## src/rtl/universal_shift_reg.sv

```systemverilog
// Universal shift register: hold, shift right, shift left and parallel load,
// with a shift counter that pulses frame_done each time WIDTH shifts complete.
module universal_shift_reg #(
  parameter int WIDTH = 8,
  parameter int CW    = $clog2(WIDTH)
) (
  input  logic             clk,
  input  logic             rst,
  input  logic             en,
  input  logic [1:0]       mode,
  input  logic             serial_in,
  input  logic [WIDTH-1:0] pin,
  output logic             serial_out,
  output logic [WIDTH-1:0] pout,
  output logic [CW-1:0]    shift_cnt,
  output logic             frame_done
);

  localparam logic [1:0] MODE_HOLD  = 2'b00;
  localparam logic [1:0] MODE_RIGHT = 2'b01;
  localparam logic [1:0] MODE_LEFT  = 2'b10;
  localparam logic [1:0] MODE_LOAD  = 2'b11;

  localparam logic [CW-1:0] LAST_CNT = CW'(WIDTH - 1);

  logic [WIDTH-1:0] q;
  logic [CW-1:0]    cnt;
  logic             done;
  logic             wrap;

  // Counter advance shared by both shift directions, wrapping after WIDTH shifts.
  function automatic logic [CW-1:0] next_cnt(input logic [CW-1:0] c);
    return (c == LAST_CNT) ? '0 : c + CW'(1);
  endfunction

  assign wrap = (cnt == LAST_CNT);

  always_ff @(posedge clk) begin
    if (rst) begin
      q    <= '0;
      cnt  <= '0;
      done <= 1'b0;
    end else begin
      done <= 1'b0;
      if (en) begin
        unique case (mode)
          MODE_RIGHT: begin
            q    <= {serial_in, q[WIDTH-1:1]};
            cnt  <= next_cnt(cnt);
            done <= wrap;
          end
          MODE_LEFT: begin
            q    <= {q[WIDTH-2:0], serial_in};
            cnt  <= next_cnt(cnt);
            done <= wrap;
          end
          MODE_LOAD: begin
            q   <= pin;
            cnt <= '0;
          end
          MODE_HOLD: ;
          default: ;
        endcase
      end
    end
  end

  // The leaving bit depends on the direction currently selected, not the last one used.
  assign serial_out = (mode == MODE_LEFT) ? q[WIDTH-1] : q[0];
  assign pout       = q;
  assign shift_cnt  = cnt;
  assign frame_done = done;

endmodule
```

## config.mk

```make
export PLATFORM = asap7
export DESIGN_NAME = universal_shift_reg
export DESIGN_NICKNAME = d
export VERILOG_FILES = /design/src/rtl/universal_shift_reg.sv
export SDC_FILE = /design/constraint.sdc
export NUM_CORES = 1
export LEC_CHECK = 0
export ABC_CLOCK_PERIOD_IN_PS = 165
export BUFFER_PORTS_ARGS = -buffer_cell BUFx4_ASAP7_75t_R
export CORE_MARGIN = 1.5
export CORE_UTILIZATION = 45
export CORNER = BC
export CTS_CLUSTER_SIZE = 14
export DETAILED_ROUTE_END_ITERATION = 7
export GPL_ROUTABILITY_DRIVEN = 0
export HOLD_SLACK_MARGIN = 8.0
export PLACE_DENSITY = 0.85
export SLEW_MARGIN = 20
export SYNTH_ARGS = -nofsm -noshare
export SYNTH_HDL_FRONTEND = slang
export SYNTH_SLANG_ARGS = --single-unit
```

## constraint.sdc

```tcl
# times in ps, capacitances in fF
create_clock -name clk -period 165 [get_ports clk]
set_input_delay 16.5 -clock clk [delete_from_list [all_inputs] [get_ports clk]]
set_output_delay 16.5 -clock clk [all_outputs]
set_load 1 [all_outputs]
```

==> results by group, run 1 <==
Status
  – Outcome: complete, no violations

Worst hold path
  – Hold WC Path Type: input port to flop

Placement
  – Setup slack after placement: 33.6 ps
  – IO Port Bufs: 26
  – Hpwl dp: 167 µm

Logic synthesis
  – Top FF cell, synth: DFFHQNx1
  – Yosys reg bits: 12
  – Post-synthesis compound-gate area fraction: 30.2%
  – Post-synthesis net count: 97
  – Mapped Cells: 83
  – Fraction of the mapped netlist area in simple logic gates: 26.1%
  – Synthesized-area fraction occupied by adder cells: 0%
  – Sequential-to-total area share from yosys stat: 33.7%
  – Largest family of logic cells by synthesized area: compound AO/OA/AOI/OAI gates
  – Total number of yosys warnings: 1
  – Post-synthesis xor/xnor area fraction: 0%
  – Fraction of registers with async set or reset after synthesis: 0%
  – Avg Cell Area, Syn: 0.125 µm²
  – Synth cell types: 22
  – Cell Area, Synth: 10.4 µm²

Worst setup path
  – Worst path required time: 149 ps
  – CP max stage cell: DFFHQNx1
  – Startpoint types: flop
  – Largest delay share family, worst path: flip-flops
  – Crit Path Max Fanout: 3
  – Worst EP arrival: 140 ps
  – Crit path kind: flop to primary output
  – Largest stage delay on the critical path: 45 ps
  – Worst path bufs/invs: 2
  – CP Capture Type: primary output
  – Critical-path cell list: INVx1 -> OR3x1 -> AND2x2 -> BUFx4

Finish
  – Fin nets: 126
  – Fin util: 64.8%
  – Ant diodes: 0
  – Synth-to-Final Area Change: 35.9%
  – Layout cell share with drive strength beyond 1: 43.2%

Routing
  – M2 WL: 76 µm
  – M4 wire length: 23 µm
  – Vias after detailed routing: 795
  – Routed length per instance: 1.42 µm
  – M3 routed WL: 90 µm
  – DR pass1 iterations: 3
  – Avg Vias per Cell: 5.48
  – Drc violations: 0
  – WL final: 206 µm
  – Initial DRC Count: 16
  – Post-route ant nets: 0

Pwr
  – Tot Pwr: 0.000279 W
  – Leakage: 8.55 nW
  – P per Cell Area: 19700 nW/µm²
  – IR drop worst, VDD: 6.88 mV

Clocking
  – Root Buffer: BUFx2
  – H-Tree Level Count: 1
  – CTS tree: done
  – Clock tree sinks: 12
  – Hold Buf Count CTS: 2
  – Post_cts resized: 0
  – Later-pin clock latency in the skew report: 32 ps
  – Post-CTS Setup Repair Bufs: 0
  – CTS Buffer Depth: 2
  – Clk slew on worst S/H paths: 19 ps
  – Total CTS buffers: 3

STA
  – Fmax: 6380 MHz
  – Final Skew: 2.45 ps
  – Final setup TNS: 0 ps
  – Final worst-path cycle share: 94.9%
  – Max_slew headroom: 81.5%
  – Slack of the critical path: 8.36 ps
  – Worst hold margin: 12.8 ps
  – Final Hold Vio Count: 0
  – Slew @ Worst Pin: 59.2 ps
  – Max-slew violations: 0
  – RSZ-0062 raised after global routing: false
  – Period minus WS final: 157 ps
  – Setup violators final: 0

Die
  – Die H: 7.81 µm
  – Core area: 21.8 µm²
  – Starting Density: 47.7%
  – DIE WIDTH: 7.81 µm
  – Rows: 17
  – Die ar.: 60.9 µm²
  – I/O pin count: 27

Global route
  – Grt total ovfl: 0
  – Vias in the first global route: 828
  – Largest net degree at the start of global routing: 23
  – Tot GR Track Use: 4.45%
  – First-pass GRT wire length: 342 µm

Job
  – MaxCap Viol Count: 0
==> cell usage after synthesis (2+ instances only) <==
master	number	share of area, %
NOR2x1	2	1.7
AO32x1	7	7.9
OA21x2	2	2.0
AND2x2	3	2.5
NAND2x1	9	7.6
OR2x4	7	7.9
BUFx3	2	1.7
OAI21x1	2	2.2
AOI211x1	8	13
INVx1	15	6.3
AO21x1	3	2.5
AND3x1	2	1.7
DFFHQNx1	12	34
==> placed cells by master, fill, tap and decap left out, types with 2 or more instances in the layout <==
master,synthesis,final
BUFx2,1,5
AO21x1,3,3
BUFx4,0,26
NOR2x1,2,2
INVx1,15,15
AOI211x1,8,8
OAI21x1,2,2
AO32x1,7,7
AND3x1,2,2
AND2x2,3,3
OR2x4,7,7
NAND2x1,9,9
OA21x2,2,2
DFFHQNx1,12,12
==> cells by family after synthesis <==
group | count (synthesis)
and+or+nand+nor | 28
AOI/OAI and AO/OA | 24
buffers and inverters | 19
DFF | 12
==> cell type report <==
type | count | area, µm²
sequential | 12 | 3.50
fill | 128 | 7.68
timing repair buffer | 28 | 2.80
inverter | 15 | 0.656
multi-input combinational | 52 | 5.85
clock buffer | 4 | 0.335
tap | 34 | 0.991
==> tightest hold or removal path, stage by stage <==
cell	delay (ps)
BUFx2	10
BUFx4	21
AOI211x1	8
==> metal layers <==
| metal | global-route usage, % | share of wire (%) |
|---|---|---|
| M7 | 0 | 0 |
| M6 | 0 | 0 |
| M5 | 2.80 | 7.8 |
| M4 | 2.82 | 11 |
| M3 | 8.12 | 44 |
| M2 | 8.34 | 37 |
==> report_power, final <==
part	switching, W	total [W]	internal, W
Combinational	0.0000293	0.0000724	0.0000430
Clock	0.0000414	0.0000804	0.0000390
Sequential	0.00000790	0.000126	0.000118
==> flip-flops by register name, summed over array words and instances (netlist names) <==
name        flops
frame_done      1
pout            8
shift_cnt       3
==> metrics by stage <==
stage                     instances  area (µm²)
after floorplan                  83        10.4
after global placement          139        13.6
after detailed placement        139        13.6
after CTS                       145        14.1
after global routing            145        14.1
final                           145        14.1
==> path summary, 6_finish.rpt <==
| check | from | to | slack [ps] | cells past startpoint |
|---|---|---|---|---|
| setup / recovery | pout[7] | serial_out | 8 | 4 |
| hold / removal | rst | pout[5] | 13 | 3 |
| setup reg to reg | pout[6] | pout[7] | 41 | 4 |
| hold reg to reg | pout[1] | pout[0] | 42 | 1 |
(Power assumes the default switching activity.)
==> run 2, diff against run 1 <==
PLACE_DENSITY = default   (was 0.85)
PLACE_DENSITY_LB_ADDON = 0.2   (was default)
==> run 2 against run 1 <==
Maximum frequency grew 2.6%. Final cell count shrank 0.69%. Global-route usage shrank 0.084 points. Power shrank 1.1%. Cell area shrank 0.52%. Die area is the same. Largest power group unchanged.
==> results by group, run 2 (same netlist as run 1, synthesis figures left out) <==
Placement
  – Post-Place Cell Area: 13.6 µm² (unchanged)
  – IO Port Bufs: 26 (unchanged)
  – Setup slack after placement: 32.9 ps (-0.717 ps)
  – Hpwl dp: 170 µm (+2.0%)

Worst setup path
  – Worst EP arrival: 136 ps (-4 ps)
  – CP Capture Type: primary output
  – Crit Path Max Fanout: 3 (unchanged)
  – Worst path required time: 149 ps (about the same)
  – Crit path kind: flop to primary output
  – Startpoint types: flop

Pwr
  – P per Cell Area: 19600 nW/µm² (-0.62%)
  – Tot Pwr: 0.000276 W (-1.1%)
  – IR drop worst, VDD: 5.94 mV (-14%)
  – Leakage: 8.50 nW (-0.57%)

Routing
  – Routed length per instance: 1.42 µm (-0.28%)
  – Initial DRC Count: 20 (+4)
  – M2 WL: 71 µm (-6.6%)
  – M4 wire length: 22 µm (-4.3%)
  – WL final: 204 µm (-0.97%)
  – M3 routed WL: 87 µm (-3.3%)
  – Drc violations: 0 (unchanged)
  – Vias after detailed routing: 812 (+2.1%)
  – DR pass1 iterations: 2 (-1)
  – Post-route ant nets: 0 (unchanged)
  – Avg Vias per Cell: 5.64 (+2.8%)

STA
  – Slack of the critical path: 12.4 ps (+4.01 ps)
  – Setup violators final: 0 (unchanged)
  – Final setup TNS: 0 ps (unchanged)
  – Final worst-path cycle share: 92.5% (-2.4 points)
  – Final Hold Vio Count: 0 (unchanged)
  – RSZ-0062 raised after global routing: false
  – Final Skew: 1.87 ps (-0.581 ps)
  – Max_slew headroom: 80.9% (-0.59 points)
  – Worst hold margin: 8.38 ps (-4.38 ps)
  – Max-slew violations: 0 (unchanged)
  – Fmax: 6550 MHz (+2.6%)
  – Slew @ Worst Pin: 61.1 ps (+1.88 ps)
  – Period minus WS final: 153 ps (-4.01 ps)

Finish
  – Layout cell share with drive strength beyond 1: 42.7% (-0.52 points)
  – Final instance area: 14.1 µm² (-0.52%)
  – Synth-to-Final Area Change: 35.2%
  – Fillers: 138 (+7.8%)
  – Multi-input gate area: 5.85 µm² (unchanged)
  – Fin nets: 125 (-0.79%)
  – Ant diodes: 0 (unchanged)
  – FF+latch area: 3.50 µm² (unchanged)
  – Most frequent cells in the layout: 26 x BUFx4, 15 x INVx1, 12 x DFFHQNx1
  – Most common cell after layout, fill and taps aside: BUFx4
  – Max reg flops: 8 (unchanged)

Die
  – Rows: 17 (unchanged)
  – Die ar.: 60.9 µm² (unchanged)
  – Starting Density: 47.7% (unchanged)
  – Core area: 21.8 µm² (unchanged)
  – I/O pin count: 27 (unchanged)
  – DIE WIDTH: 7.81 µm (unchanged)
  – Die H: 7.81 µm (unchanged)

Global route
  – Vias in the first global route: 817 (-1.3%)
  – Largest net degree at the start of global routing: 23 (unchanged)
  – Grt total ovfl: 0 (unchanged)
  – First-pass GRT wire length: 335 µm (-2.0%)
  – Tot GR Track Use: 4.37% (-0.084 points)

Clocking
  – Post_cts resized: 0 (unchanged)
  – CTS Buffer Depth: 2 (unchanged)
  – Post-CTS Setup Repair Bufs: 0 (unchanged)
  – Clock tree sinks: 12 (unchanged)
  – CTS tree: done
  – Hold Buf Count CTS: 1 (-1)
  – Total CTS buffers: 3 (unchanged)
  – Root Buffer: BUFx2
  – Clk slew on worst S/H paths: 17 ps (-2 ps)
  – H-Tree Level Count: 1 (unchanged)
  – Later-pin clock latency in the skew report: 31 ps (about the same)

Worst hold path
  – Hold WC Path Type: input port to flop

Job
  – MaxCap Viol Count: 0 (unchanged)

Status
  – Outcome: complete, no violations
[run 2: cell types whose count changed in the layout (fill, tap and decap cells not counted), sizes merged]
| cell | before | now |
|---|---|---|
| BUF | 32 | 31 |
[run 2: power breakdown]
part	switching (W)	internal, W	leakage [nW]
Clock	0.0000391	0.0000390	0.217
Combinational	0.0000291	0.0000425	6.34
Sequential	0.00000781	0.000118	1.95
Total	0.0000760	0.000200	8.50
[run 2: per-layer routing]
metal,part of all wire [%],GRT usage [%],up-vias
M7,0,0,-
M6,0,0,0
M5,11,3.29,0
M4,11,2.06,19
M3,43,8.01,51
M2,35,8.27,403
M1,-,-,339
[run 2: path summary, 6_finish.rpt]
| check | start | end | slack [ps] | cells after the start |
|---|---|---|---|---|
| max reg2reg | pout[0] | pout[1] | 48 | 3 |
| min reg2reg | pout[7] | pout[6] | 43 | 1 |
| min | serial_in | pout[7] | 8 | 3 |
| max | pout[7] | serial_out | 12 | 4 |
[run 2: final cells by class]
type	instances	area share, %
inverters	15	4.67
clock buffers	4	2.39
well taps	34	7.05
repair buffers	27	19.4
multi-input cells	52	41.6
flip-flops and latches	12	24.9
[run 2: through the flow]
| stage | utilization (%) | cells |
|---|---|---|
| finish | 64.4 | 144 |
| CTS | 64.4 | 144 |
| floorplan | - | 83 |
| detailed placement | 62.6 | 139 |
| global route | 64.4 | 144 |
| global placement | 62.6 | 139 |
[run 2: worst max-delay path: stages (launching register included)]
cell and delay (ps):
DFFHQNx1 44, INVx1 10, OR3x1 20, AND2x2 15
BUFx4 17
==> run 3, diff against run 2 <==
ABC_AREA = 1   (was default)
==> run 3 against run 2 <==
Global-route usage is 0.33 points higher. Combinational power rose by 32%. Final cell count is 24% higher. Register-to-register slack better by 2 ps. Critical endpoint unchanged.
==> results by group, run 3 <==
Status
  – Outcome: complete, no violations

Die
  – Die ar.: 69.7 µm² (+14%)
  – Die H: 8.35 µm (+7.0%)
  – DIE WIDTH: 8.35 µm (+7.0%)
  – Rows: 19 (+2)
  – Starting Density: 47.5% (-0.19 points)
  – Core area: 27.1 µm² (+24%)
  – I/O pin count: 27 (unchanged)

Clocking
  – Clock tree sinks: 12 (unchanged)
  – H-Tree Level Count: 1 (unchanged)
  – Post-CTS Setup Repair Bufs: 0 (unchanged)
  – Later-pin clock latency in the skew report: 31 ps (about the same)
  – CTS tree: done
  – Root Buffer: BUFx2
  – Total CTS buffers: 3 (unchanged)
  – Clk slew on worst S/H paths: 19 ps (+2 ps)
  – CTS Buffer Depth: 2 (unchanged)

Logic synthesis
  – Commonest cells post-synth: 16 x INVx1, 15 x AOI21x1, 15 x OAI21x1
  – Avg Cell Area, Syn: 0.117 µm² (-6.5%)
  – Mapped Cells: 110 (+33%)
  – Top cell type's share of synthesized area: 27.1% (-6.5 points)
  – Synth area leader: DFFHQNx1
  – Total number of yosys warnings: 1 (unchanged)
  – Post-synthesis net count: 124 (+28%)
  – Top FF cell, synth: DFFHQNx1
  – Most common cell in the netlist: INVx1
  – Sequential-to-total area share from yosys stat: 27.1% (-6.5 points)
  – Yosys reg bits: 12 (unchanged)
  – Cell Area, Synth: 12.9 µm² (+24%)
  – Synth cell types: 18 (-18%)
  – Fraction of registers with async set or reset after synthesis: 0% (unchanged)
  – Synth top area cells: DFFHQNx1 27%, AOI21x1 14%, OAI21x1 14%

STA
  – Final Skew: 1.90 ps (+0.0363 ps)
  – Slew @ Worst Pin: 67.0 ps (+5.89 ps)
  – Max-slew violations: 0 (unchanged)
  – Setup violators final: 0 (unchanged)
  – RSZ-0062 raised after global routing: false
  – Max_slew headroom: 79.1% (-1.8 points)
  – Final worst-path cycle share: 85.0% (-7.5 points)
  – Final setup TNS: 0 ps (unchanged)
  – Final Hold Vio Count: 0 (unchanged)
  – Fmax: 7130 MHz (+8.8%)
  – Period minus WS final: 140 ps (-12.4 ps)

Global route
  – First-pass GRT wire length: 416 µm (+24%)
  – Grt total ovfl: 0 (unchanged)
  – Tot GR Track Use: 4.69% (+0.33 points)
  – Largest net degree at the start of global routing: 15 (-35%)
  – Vias in the first global route: 874 (+7.0%)

Routing
  – Initial DRC Count: 51 (+160%)
  – DR pass1 iterations: 2 (unchanged)
  – Routed length per instance: 1.35 µm (-4.6%)
  – Avg Vias per Cell: 5.32 (-5.6%)
  – WL final: 242 µm (+19%)
  – Vias after detailed routing: 953 (+17%)
  – Post-route ant nets: 0 (unchanged)
  – Drc violations: 0 (unchanged)

Pwr
  – Leakage: 9.69 nW (+14%)
  – Switching Share: 33.3% (+5.8 points)
  – Switching power total: 0.000100 W (+32%)
  – Comb pwr share: 31.4% (+5.5 points)
  – P per Cell Area: 17800 nW/µm² (-9.5%)
  – IR drop worst, VDD: 8.68 mV (+46%)
  – Pint: 0.000200 W (+0.20%)
  – Sequential share of power: 41.7% (-4.0 points)
  – Clk pwr share: 26.9% (-1.4 points)

Worst setup path
  – Largest delay share family, worst path: buffers and inverters
  – Crit Path Max Fanout: 14 (+11)
  – CP max stage cell: NAND2x2
  – CP Capture Type: primary output
  – Largest stage delay on the critical path: 28 ps (-16 ps)
  – Worst EP arrival: 124 ps (-12 ps)
  – Crit-path most repeated cell: BUFx4
  – Startpoint types: input port
  – Critical-path cell list: BUFx4 -> NAND2x2 -> NOR2x1 -> AO21x1 -> BUFx4
  – Crit path kind: input port to primary output
  – Worst path required time: 149 ps (about the same)
  – Worst path bufs/invs: 2 (unchanged)

Finish
  – Synth-to-Final Area Change: 31.1%
  – Max reg flops: 8 (unchanged)
  – Fin nets: 156 (+25%)
  – Fillers: 173 (+25%)
  – Most common cell after layout, fill and taps aside: BUFx4
  – Ant diodes: 0 (unchanged)
  – Layout cell share with drive strength beyond 1: 32.6% (-10 points)
  – Most frequent cells in the layout: 26 x BUFx4, 16 x INVx1, 15 x OAI21x1, 15 x AOI21x1, 14 x NOR2x1
  – Final instance area: 16.9 µm² (+20%)
  – Fin util: 62.2% (-2.2 points)

Worst hold path
  – Hold WC Path Type: input port to flop

Placement
  – Hpwl dp: 203 µm (+19%)
  – Post-Place Cell Area: 16.4 µm² (+20%)
  – IO Port Bufs: 26 (unchanged)

Job
  – MaxCap Viol Count: 0 (unchanged)
-- run 3: changes by cell type after synthesis, moves of 5 or more --
| cell | before | now |
|---|---|---|
| AOI211x1 | 8 | 0 |
| NOR2x1 | 2 | 14 |
| OAI21x1 | 2 | 15 |
| AO32x1 | 7 | 0 |
| OR2x4 | 7 | 0 |
| NAND3x1 | 0 | 5 |
| AOI21x1 | 0 | 15 |
-- run 3: path summary, 6_finish.rpt --
kind | from | end | slack, ps | depth (start not counted)
worst min register to register | pout[1] | pout[2] | 48 | 3
worst max-delay path | mode[1] | serial_out | 25 | 5
worst max register to register | shift_cnt[0] | shift_cnt[2] | 49 | 4
worst min-delay path | pin[5] | pout[5] | 15 | 4
-- run 3: cell type report --
cell class	instances	area [µm²]	share of cell area, %
Inverter	21	1.08	6.38
Clock buffer	4	0.335	1.98
Multi-Input combinational cell	72	7.73	45.7
Sequential cell	12	3.50	20.7
Timing Repair Buffer	32	3.15	18.6
Tap cell	38	1.11	6.56
-- run 3: repair_timing --
action                    4_1_cts  5_1_grt
hold buffers                    2        0
hold endpoints to repair        3        0
resized for setup               0        0
-- run 3: logic make-up after synthesis --
group                  Yosys count  synth area share (%)
AO/OA/AOI/OAI                   31                  27.8
XOR/XNOR                         1                  1.24
flip-flops                      12                  27.1
AND/OR/NAND/NOR                 40                  30.9
buffers and inverters           26                  12.9
-- run 3: power groups by stage --
| stage | sequential (W) | clock [W] | combinational (W) |
|---|---|---|---|
| finish | 0.000125 | 0.0000807 | 0.0000942 |
| global route | 0.000126 | 0.0000842 | 0.0000992 |
| CTS | 0.000125 | 0.0000810 | 0.0000952 |
| detailed placement | 0.000129 | 0 | 0.0000940 |
| global placement | 0.000129 | 0 | 0.0000940 |
| floorplan | 0.000129 | 0 | 0.0000651 |
-- run 3: per-layer routing --
metal | routed length (µm) | share of wire (%) | vias to the layer above | global-route usage, %
M7 | 0 | 0 | - | 0
M6 | 0 | 0 | 0 | 0
M5 | 14 | 5.8 | 0 | 1.88
M4 | 25 | 10 | 16 | 2.56
M3 | 104 | 43 | 52 | 8.24
M2 | 97 | 40 | 480 | 10.4
M1 | - | - | 405 | -
-- run 3: stage by stage --
| step | setup WS (ps) | total power (W) | cells | hold WS (ps) |
|---|---|---|---|---|
| after global routing | 19.5 | 0.000309 | 179 | 15.3 |
| after detailed placement | 25.7 | 0.000223 | 173 | 40.8 |
| after global placement | 26.0 | 0.000223 | 173 | 41.0 |
| after CTS | 24.3 | 0.000302 | 179 | 14.6 |
| final | 24.7 | 0.000300 | 179 | 14.5 |
| after floorplan | 51.6 | 0.000194 | 110 | 21.2 |
-- run 3: worst reg2reg max path, stage by stage (launching register included) --
cell      delay, ps
DFFHQNx1         51
NOR2x1           22
NAND2x1          17
NAND2x1           9
AOI21x1           9
